<file path="src/rtl/dds_sequencer.sv">
// Sequencer stepping a shared instruction address with per-instruction dwell, optional start delay,
// looping and MEM_LAT-aligned per-channel valid pulses. Define DDS_SEQ_PAUSE_EN to enable pause.
module dds_sequencer #(
    parameter int ADDR_W    = 17,
    parameter int NUM_CH    = 2,
    parameter int NUM_INSTR = 66583,
    parameter int DWELL_W   = 16,
    parameter int DELAY_W   = 32,
    parameter int MEM_LAT   = 1
) (
    input  logic               clk,
    input  logic               reset,
    input  logic               start,
    input  logic               stop,
    input  logic               loop_en,
    input  logic               pause,
    input  logic [DWELL_W-1:0] dwell,
    input  logic [DELAY_W-1:0] start_delay,
    input  logic [NUM_CH-1:0]  ch_en,
    output logic [ADDR_W-1:0]  addr,
    output logic [NUM_CH-1:0]  ch_valid,
    output logic               busy,
    output logic               done,
    output logic [15:0]        pass_cnt
);

    typedef enum logic [1:0] {S_IDLE, S_DELAY, S_RUN, S_DONE} state_t;

    localparam logic [ADDR_W-1:0] LAST = ADDR_W'(NUM_INSTR - 1);

    state_t              state_q;
    logic [ADDR_W-1:0]   addr_q;
    logic [DWELL_W-1:0]  dwell_cnt_q;
    logic [DELAY_W-1:0]  dly_cnt_q;
    logic [15:0]         pass_q;
    logic [NUM_CH-1:0]   ch_en_q;
    logic [MEM_LAT:0]    vld_pipe_q;
    logic                busy_q, done_q;

    logic frz;
`ifdef DDS_SEQ_PAUSE_EN
    assign frz = pause;
`else
    logic unused_pause;
    assign frz          = 1'b0;
    assign unused_pause = pause;
`endif

    logic start_ok, dly_end, dwell_end, last, stb_d;
    assign start_ok  = start && !stop && (state_q == S_IDLE || state_q == S_DONE);
    assign dly_end   = (state_q == S_DELAY) && !frz && (dly_cnt_q == '0);
    assign dwell_end = (state_q == S_RUN) && !frz && (dwell_cnt_q == '0);
    assign last      = (addr_q == LAST);
    // One strobe per newly presented address: RUN entry, increment or wrap.
    assign stb_d     = !stop && ((start_ok && start_delay == '0) || dly_end ||
                                 (dwell_end && (!last || loop_en)));

    always_ff @(posedge clk or posedge reset) begin
        if (reset) begin
            state_q     <= S_IDLE;
            addr_q      <= '0;
            dwell_cnt_q <= '0;
            dly_cnt_q   <= '0;
            pass_q      <= '0;
            ch_en_q     <= '0;
            vld_pipe_q  <= '0;
            busy_q      <= 1'b0;
            done_q      <= 1'b0;
        end else begin
            vld_pipe_q <= stop ? '0 : (MEM_LAT+1)'({vld_pipe_q, stb_d});
            if (stop) begin
                state_q <= S_IDLE;
                addr_q  <= '0;
                busy_q  <= 1'b0;
                done_q  <= 1'b0;
            end else begin
                case (state_q)
                    S_IDLE, S_DONE: begin
                        if (start_ok) begin
                            pass_q  <= '0;
                            ch_en_q <= ch_en;
                            addr_q  <= '0;
                            busy_q  <= 1'b1;
                            done_q  <= 1'b0;
                            if (start_delay != '0) begin
                                state_q   <= S_DELAY;
                                dly_cnt_q <= start_delay - DELAY_W'(1);
                            end else begin
                                state_q     <= S_RUN;
                                dwell_cnt_q <= dwell;
                            end
                        end
                    end
                    S_DELAY: begin
                        if (!frz) begin
                            if (dly_end) begin
                                state_q     <= S_RUN;
                                dwell_cnt_q <= dwell;
                            end else begin
                                dly_cnt_q <= dly_cnt_q - DELAY_W'(1);
                            end
                        end
                    end
                    S_RUN: begin
                        if (!frz) begin
                            if (dwell_end) begin
                                if (!last) begin
                                    addr_q      <= addr_q + ADDR_W'(1);
                                    dwell_cnt_q <= dwell;
                                end else begin
                                    if (pass_q != 16'hFFFF) pass_q <= pass_q + 16'd1;
                                    if (loop_en) begin
                                        addr_q      <= '0;
                                        dwell_cnt_q <= dwell;
                                    end else begin
                                        state_q <= S_DONE;
                                        busy_q  <= 1'b0;
                                        done_q  <= 1'b1;
                                    end
                                end
                            end else begin
                                dwell_cnt_q <= dwell_cnt_q - DWELL_W'(1);
                            end
                        end
                    end
                    default: state_q <= S_IDLE;
                endcase
            end
        end
    end

    assign addr     = addr_q;
    assign ch_valid = vld_pipe_q[MEM_LAT] ? ch_en_q : '0;
    assign busy     = busy_q;
    assign done     = done_q;
    assign pass_cnt = pass_q;

endmodule

</file>
<file path="config.mk">
export PLATFORM = ihp-sg13g2
export DESIGN_NAME = dds_sequencer
export DESIGN_NICKNAME = d
export VERILOG_FILES = /design/src/rtl/dds_sequencer.sv
export SDC_FILE = /design/constraint.sdc
export NUM_CORES = 1
export LEC_CHECK = 0
export BUFFER_PORTS_ARGS = -buffer_cell sg13g2_buf_2
export CAP_MARGIN = 40
export CORE_MARGIN = 17
export CORE_UTILIZATION = 50
export CTS_BUF_LIST = sg13g2_buf_8
export DETAILED_ROUTE_END_ITERATION = 16
export GPL_ROUTABILITY_DRIVEN = 0
export MAX_ROUTING_LAYER = Metal4
export PLACE_DENSITY = 0.67
export SLEW_MARGIN = 20
export SYNTH_ARGS = -nofsm -noshare
export SYNTH_HDL_FRONTEND = slang
export SYNTH_SLANG_ARGS = --single-unit
</file>
<file path="constraint.sdc">
create_clock -name clk -period 2.5 [get_ports clk]
set_clock_uncertainty 0.1 [all_clocks]
set_input_delay 0.5 -clock clk [delete_from_list [all_inputs] [get_ports clk]]
set_output_delay 0.5 -clock clk [all_outputs]
set_load 0.01 [all_outputs]
</file>
==> reports/results.tsv, run 1 <==
stage	metric	value	unit
run_status	status	finished with violations	
run_status	violations	max-fanout violations	
power_and_ir_drop	p_sw	702	µW
sta	fmax	465	MHz
sta	setup-tns-final	0	ns
setup_path	worstPathRequired	2.52	ns
power_and_ir_drop	internal-power	2730	µW
power_and_ir_drop	p_per_area	255	nW/µm²
sta	slew_violations	0	
drt	wl	26000	µm
sta	worst_slew_pin_slew	0.455	ns
setup_path	cp_slowest_cell	or4_1	
job	drv_cap	0	
synth	ys_warn_count	1	
clock_tree	cts_buffers	17	
die	ios	93	
synth	seq_area_frac_synth	0.354	
drt	vias	6723	
die	die_width	191	µm
clock_tree	postCtsSetupBuffers	0	
setup_path	worstSetupStartpointType	register	
die	fp.dieH	191	µm
global_routing	grt_pass1_wl	41600	µm
clock_tree	htree_num_levels	4	
drt	wl_per_cell	25.6	µm
setup_path	path_class	reg -> reg	
die	n_tap_cell	0	
drt	drt_pass1_iterations	5	
sta	hold-worst-slack	0.169	ns
global_routing	track_usage	0.133	
setup_path	cp.buffers_inverters	4	
placed_design	portBuffers	91	
synth	post_synth_num_cell_types	33	
clock_tree	hold_buffers	0	
cells_and_area	nets	1068	
setup_path	critPathCaptureType	register	
drt	drc	0	
setup_path	r2r_cells	11	
cells_and_area	antenna_cells	0	
synth	synth_area_per_cell	13.7	µm²
die	core_area	24300	µm²
clock_tree	clkTransAtPathRegs	0.04	ns
setup_path	critPathMaxStageDelay	0.26	ns
power_and_ir_drop	p_seq_frac	0.622	
power_and_ir_drop	combPwrFrac	0.117	
global_routing	grt_overflow_total	0	
synth	synth_nets	958	
global_routing	grt_max_degree	17	
synth	netlist_area	12300	µm²
setup_path	cp-startpoint	state_q[1]$_DFFE_PP0P_	
setup_path	crit_arrival	2.16	ns
cells_and_area	syn2layout_area_growth	9.31	%
hold_path	hold_class	reg -> reg	
sta	fanout_violations	1	
placed_design	dpl.hpwl	20300	µm
sta	relSlewSlack	0.818	
clock_tree	root_buffer	buf_8	
power_and_ir_drop	swShare	0.205	
power_and_ir_drop	peakVddDrop	0.00624	V
setup_path	r2r_start	state_q[1]$_DFFE_PP0P_	
die	start_util	0.508	
sta	setup_violations	0	
die	die_area	36500	µm²
setup_path	endpoint	dly_cnt_q[19]$_DFFE_PP0P_	
synth	ys_seq_elements	89	
power_and_ir_drop	pwr-share-clk	0.261	
clock_tree	post_cts_resized	0	
sta	finalCriticalPeriod	2.15	ns
synth	synth_flop_cell	dfrbpq_1	
hold_path	hold_depth	1	
power_and_ir_drop	p_total	3430	µW
setup_path	cp.depth	11	
drt	vias_per_cell	6.61	
sta	hold_viol	0	
power_and_ir_drop	power_leakage	0.727	µW
synth	synthCells	902	
sta	layout_worst_path_cycle_share	0.859	
global_routing	antenna_found_initial	0	
setup_path	r2r-end	dly_cnt_q[19]$_DFFE_PP0P_	
global_routing	grt_pass1_vias	6564	
sta	rsz0062_at_grt	false	
setup_path	crit_family	simple AND/OR/NAND/NOR gates	
die	row_count	41	
clock_tree	clk_latency	0.24	ns
setup_path	crit_fanout	8	
setup_path	cp_cell_sequence	nand2b_2, buf_1, mux2_1, or4_1, buf_2, a221oi_1, buf_2, buf_1, o21ai_1, or4_1, nand4_1	
drt	ant_nets	0	
setup_path	rrSetupSlack	0.35	ns
clock_tree	cts_buffer_depth	2	
clock_tree	clock_sinks	89	
drt	drt-initial-drc-count	489	
cells_and_area	drive_above_1_share	0.129	
clock_tree	cts_tree	built	
-- power groups by stage --
stage | clock (µW) | sequential, µW | combinational, µW
finish | 893 | 2130 | 402
detailed placement | 0 | 2150 | 399
global route | 970 | 2150 | 447
global placement | 0 | 2150 | 392
CTS | 905 | 2130 | 400
floorplan | 0 | 2110 | 327
-- layout make-up --
class / count / area [µm²]
repair buffers: 176 / 1500
inverters: 47 / 256
clock inverters: 7 / 38.1
clock buffers: 17 / 401
multi-input cells: 681 / 6900
flip-flops and latches: 89 / 4360
fillers: 1440 / 10800
-- worst reg2reg max path, stage delays in order (launching register included) --
cell      delay (ns)
dfrbpq_1        0.22
nand2b_2        0.16
buf_1           0.20
mux2_1          0.20
or4_1           0.26
buf_2           0.16
a221oi_1        0.12
buf_2           0.16
buf_1           0.12
o21ai_1         0.07
or4_1           0.19
nand4_1         0.05
-- Yosys cell counts (all sizes together), types with 27 or more instances --
cell | number | area, µm²
o21ai | 98 | 889
dfrbpq | 89 | 4360
buf | 85 | 795
nand2 | 79 | 573
a21oi | 73 | 662
nor2 | 63 | 457
nand3 | 48 | 435
inv | 47 | 256
nor3 | 32 | 327
nor4 | 32 | 425
nand4 | 29 | 316
mux2 | 27 | 490
-- how the worst min path moves through the flow --
stage | startpoint | end | slack [ns]
2_1_floorplan | vld_pipe_q[0]$_DFF_PP0_ | vld_pipe_q[1]$_DFF_PP0_ | 0.15
3_3_place_gp | vld_pipe_q[0]$_DFF_PP0_ | vld_pipe_q[1]$_DFF_PP0_ | 0.16
3_5_place_dp | vld_pipe_q[0]$_DFF_PP0_ | vld_pipe_q[1]$_DFF_PP0_ | 0.15
4_1_cts | vld_pipe_q[0]$_DFF_PP0_ | vld_pipe_q[1]$_DFF_PP0_ | 0.17
5_1_grt | vld_pipe_q[0]$_DFF_PP0_ | vld_pipe_q[1]$_DFF_PP0_ | 0.18
6_report | vld_pipe_q[0]$_DFF_PP0_ | vld_pipe_q[1]$_DFF_PP0_ | 0.17
-- cells by family (layout without fill, tap and decap cells) --
logic type | after synthesis | count (layout) | synth area share
flip-flops | 89 | 89 | 0.354
XOR/XNOR | 15 | 15 | 0.0177
AND/OR/NAND/NOR | 423 | 423 | 0.332
AO/OA/AOI/OAI | 216 | 216 | 0.171
multiplexers | 27 | 27 | 0.0398
buffers and inverters | 132 | 247 | 0.0853
-- placed cells by master, fill, tap and decap left out, types with 15 or more instances in the layout --
cell,netlist,layout
nand4_1,29,29
a21o_1,18,18
a21oi_1,73,73
mux2_1,27,27
inv_1,47,54
nor3_1,27,27
and4_1,15,15
nand3_1,48,48
o21ai_1,98,98
buf_2,31,97
or4_1,16,16
a22oi_1,17,17
nand2b_1,18,18
dfrbpq_1,89,89
buf_8,3,20
and2_1,24,24
nor2_1,63,63
or2_1,20,20
nand2_1,79,79
buf_1,41,76
nor4_1,25,25
nor2b_1,16,16
-- stage by stage --
step	cell area (µm²)	std cells	util	worst slack, ns
CTS	13500	1017	0.555	0.354
floorplan	12300	902	-	0.154
global route	13500	1017	0.555	0.194
finish	13500	1017	0.555	0.352
detailed placement	13000	993	0.537	0.240
global placement	13000	993	0.537	0.249
-- registers in the layout, summed over array words and instances, names as in the netlist --
name and count:
state_q 2, pass_cnt 16, ch_en_q 2, dly_cnt_q 32, vld_pipe_q 2, busy 1, dwell_cnt_q 16, done 1
addr 17
-- per-layer routing --
| metal | routed length (µm) | global-route usage | up-vias |
|---|---|---|---|
| Metal1 | - | - | 3479 |
| Metal2 | 13400 | 0.242 | 3056 |
| Metal3 | 11500 | 0.150 | 188 |
| Metal4 | 1030 | 0 | 0 |
| Metal5 | 0 | - | - |
No activity file was read; power rests on OpenSTA's default activity.
==> run 2: changes to the inputs <==
- BUFFER_PORTS_ARGS: -buffer_cell sg13g2_buf_2 -> -buffer_cell sg13g2_buf_4
==> run 2 against run 1 <==
- the run still ends with max-fanout violations unresolved
- count of clock-buffer cells in the layout did not move
- highest routed layer unchanged
- first-iteration DRC count is 3.3% higher
- via count increased by 4.4%
- flip-flop and latch count stayed put
- power grew 0.63%
- critical path depth decreased by 3
- largest power group unchanged
- critical path type unchanged
==> reports/results.tsv, run 2 (synthesis results as in run 1) <==
stage	metric	value	unit	change
drt	metal3_length	11400	µm	-0.93%
die	ios	93		unchanged
clock_tree	clkTransAtPathRegs	0.04	ns	about the same
sta	layout_worst_path_cycle_share	0.920		+0.0604
global_routing	grt_pass1_wl	42900	µm	+3.2%
hold_path	hp-start	vld_pipe_q[0]$_DFF_PP0_		
clock_tree	clk_latency	0.24	ns	about the same
cells_and_area	largest_reg_flops	32		unchanged
cells_and_area	regMostFlops	dly_cnt_q		
drt	drc	0		unchanged
power_and_ir_drop	p_total	3450	µW	+0.63%
run_status	status	finished with violations		
drt	wl	27000	µm	+3.9%
placed_design	place_area	13500	µm²	+3.7%
die	n_tap_cell	0		unchanged
setup_path	r2r_cells	8		-3
cells_and_area	layout_common_cells	o21ai_1 (98), buf_4 (93), dfrbpq_1 (89)		
setup_path	cp.buffers_inverters	1		-3
clock_tree	cts_tree	built		
clock_tree	clock_sinks	89		unchanged
setup_path	r2r-end	dly_cnt_q[29]$_DFFE_PP0P_		
sta	hold_viol	0		unchanged
power_and_ir_drop	p_per_area	247	nW/µm²	-2.9%
cells_and_area	stdcell_area	13900	µm²	+3.6%
sta	finalCriticalPeriod	2.30	ns	+0.151 ns
placed_design	portBuffers	91		unchanged
sta	setup_violations	0		unchanged
clock_tree	root_buffer	buf_8		
clock_tree	post_cts_resized	0		unchanged
hold_path	worstHoldEndpoint	vld_pipe_q[1]$_DFF_PP0_		
setup_path	critPathCaptureType	register		
setup_path	worstSetupStartpointType	register		
setup_path	path_class	reg -> reg		
setup_path	cp_slowest_cell	nor2b_1		
sta	relSlewSlack	0.794		-0.0246
cells_and_area	drive_above_1_share	0.130		+0.00158
hold_path	hold_depth	1		unchanged
global_routing	track_usage	0.137		+0.00476
setup_path	crit_fanout	8		unchanged
sta	setup-tns-final	0	ns	unchanged
die	die_area	36500	µm²	unchanged
global_routing	antenna_found_initial	0		unchanged
drt	vias	7019		+4.4%
drt	ant_nets	0		unchanged
power_and_ir_drop	peakVddDrop	0.00742	V	+19%
job	drv_cap	0		unchanged
cells_and_area	syn2layout_area_growth	13.3	%	
setup_path	worstPathRequired	2.51	ns	about the same
drt	wl_metal4	1290	µm	+25%
die	row_count	41		unchanged
sta	fanout_violations	1		unchanged
setup_path	cp_cell_sequence	nor2b_1, mux2_1, or4_1, buf_1, nor4_2, a21o_1, nand3_1, a22oi_1		
sta	worst_slew_pin_slew	0.517	ns	+0.0616 ns
setup_path	critPathMaxStageDelay	0.39	ns	+0.13 ns
power_and_ir_drop	power_leakage	0.714	µW	-1.8%
placed_design	dpl.hpwl	21400	µm	+5.3%
setup_path	rrSetupSlack	0.20	ns	-0.15 ns
sta	slew_violations	0		unchanged
setup_path	crit_arrival	2.31	ns	+0.15 ns
run_status	violations	max-fanout violations		
drt	metal2Wirelength	14300	µm	+6.4%
hold_path	hold_class	reg -> reg		
cells_and_area	nets	1071		+0.28%
drt	vias_per_cell	6.88		+4.1%
setup_path	cp-startpoint	state_q[0]$_DFFE_PP0P_		
clock_tree	hold_buffers	0		unchanged
global_routing	grt_overflow_total	0		unchanged
die	core_area	24300	µm²	unchanged
clock_tree	htree_num_levels	4		unchanged
global_routing	grt_max_degree	17		unchanged
die	die_width	191	µm	unchanged
die	start_util	0.508		unchanged
drt	drt-initial-drc-count	505		+3.3%
drt	wl_per_cell	26.5	µm	+3.6%
cells_and_area	layout.cells.most_common	o21ai_1		
global_routing	grt_pass1_vias	6579		+0.23%
cells_and_area	antenna_cells	0		unchanged
drt	drt_pass1_iterations	5		unchanged
sta	rsz0062_at_grt	false		
die	fp.dieH	191	µm	unchanged
clock_tree	postCtsSetupBuffers	0		unchanged
clock_tree	cts_buffers	17		unchanged
setup_path	r2r_start	state_q[0]$_DFFE_PP0P_		
sta	fmax	435	MHz	-6.6%
setup_path	crit_family	simple AND/OR/NAND/NOR gates		
clock_tree	cts_buffer_depth	2		unchanged
[run 2: worst reg2reg max path, stage by stage, from the launching register on]
cell and delay, ns:
dfrbpq_1 0.24, nor2b_1 0.39, mux2_1 0.27, or4_1 0.29
buf_1 0.17, nor4_2 0.34, a21o_1 0.19, nand3_1 0.09
a22oi_1 0.09
[run 2: how the worst max path moves through the flow]
stage / to / slack [ns] / depth (start not counted)
after detailed placement: dly_cnt_q[17]$_DFFE_PP0P_ / 0.14 / 10
after global placement: dly_cnt_q[10]$_DFFE_PP0P_ / 0.12 / 11
after global routing: dly_cnt_q[29]$_DFFE_PP0P_ / 0.07 / 9
final: dly_cnt_q[29]$_DFFE_PP0P_ / 0.20 / 8
after CTS: dly_cnt_q[29]$_DFFE_PP0P_ / 0.24 / 8
after floorplan: addr[0]$_DFFE_PP0P_ / 0.15 / 1
[run 2: layer usage]
layer / part of all wire / track usage / up-vias
Metal1: - / - / 3503
Metal2: 0.53 / 0.265 / 3247
Metal3: 0.42 / 0.145 / 269
Metal4: 0.048 / 0.000367 / 0
Metal5: 0 / - / -
[run 2: cell type report]
type,count,area (µm²)
Clock inverter,7,38.1
Fill cell,1364,10300
Clock buffer,17,401
Timing Repair Buffer,179,1990
Multi-Input combinational cell,681,6900
Inverter,47,256
Sequential cell,89,4360
[run 2: report_power, final]
group | internal [µW] | total, µW | switching, µW
clock | 504 | 886 | 382
sequential | 2050 | 2130 | 86.0
combinational | 196 | 430 | 234
total | 2750 | 3450 | 702
[run 2: stage by stage]
step / instances / utilization / hold slack, ns / setup slack, ns
after global placement: 996 / 0.557 / 0.162 / 0.122
after CTS: 1020 / 0.575 / 0.172 / 0.242
after global routing: 1020 / 0.575 / 0.191 / 0.0674
after floorplan: 902 / - / 0.146 / 0.154
final: 1020 / 0.575 / 0.168 / 0.200
after detailed placement: 996 / 0.557 / 0.155 / 0.137
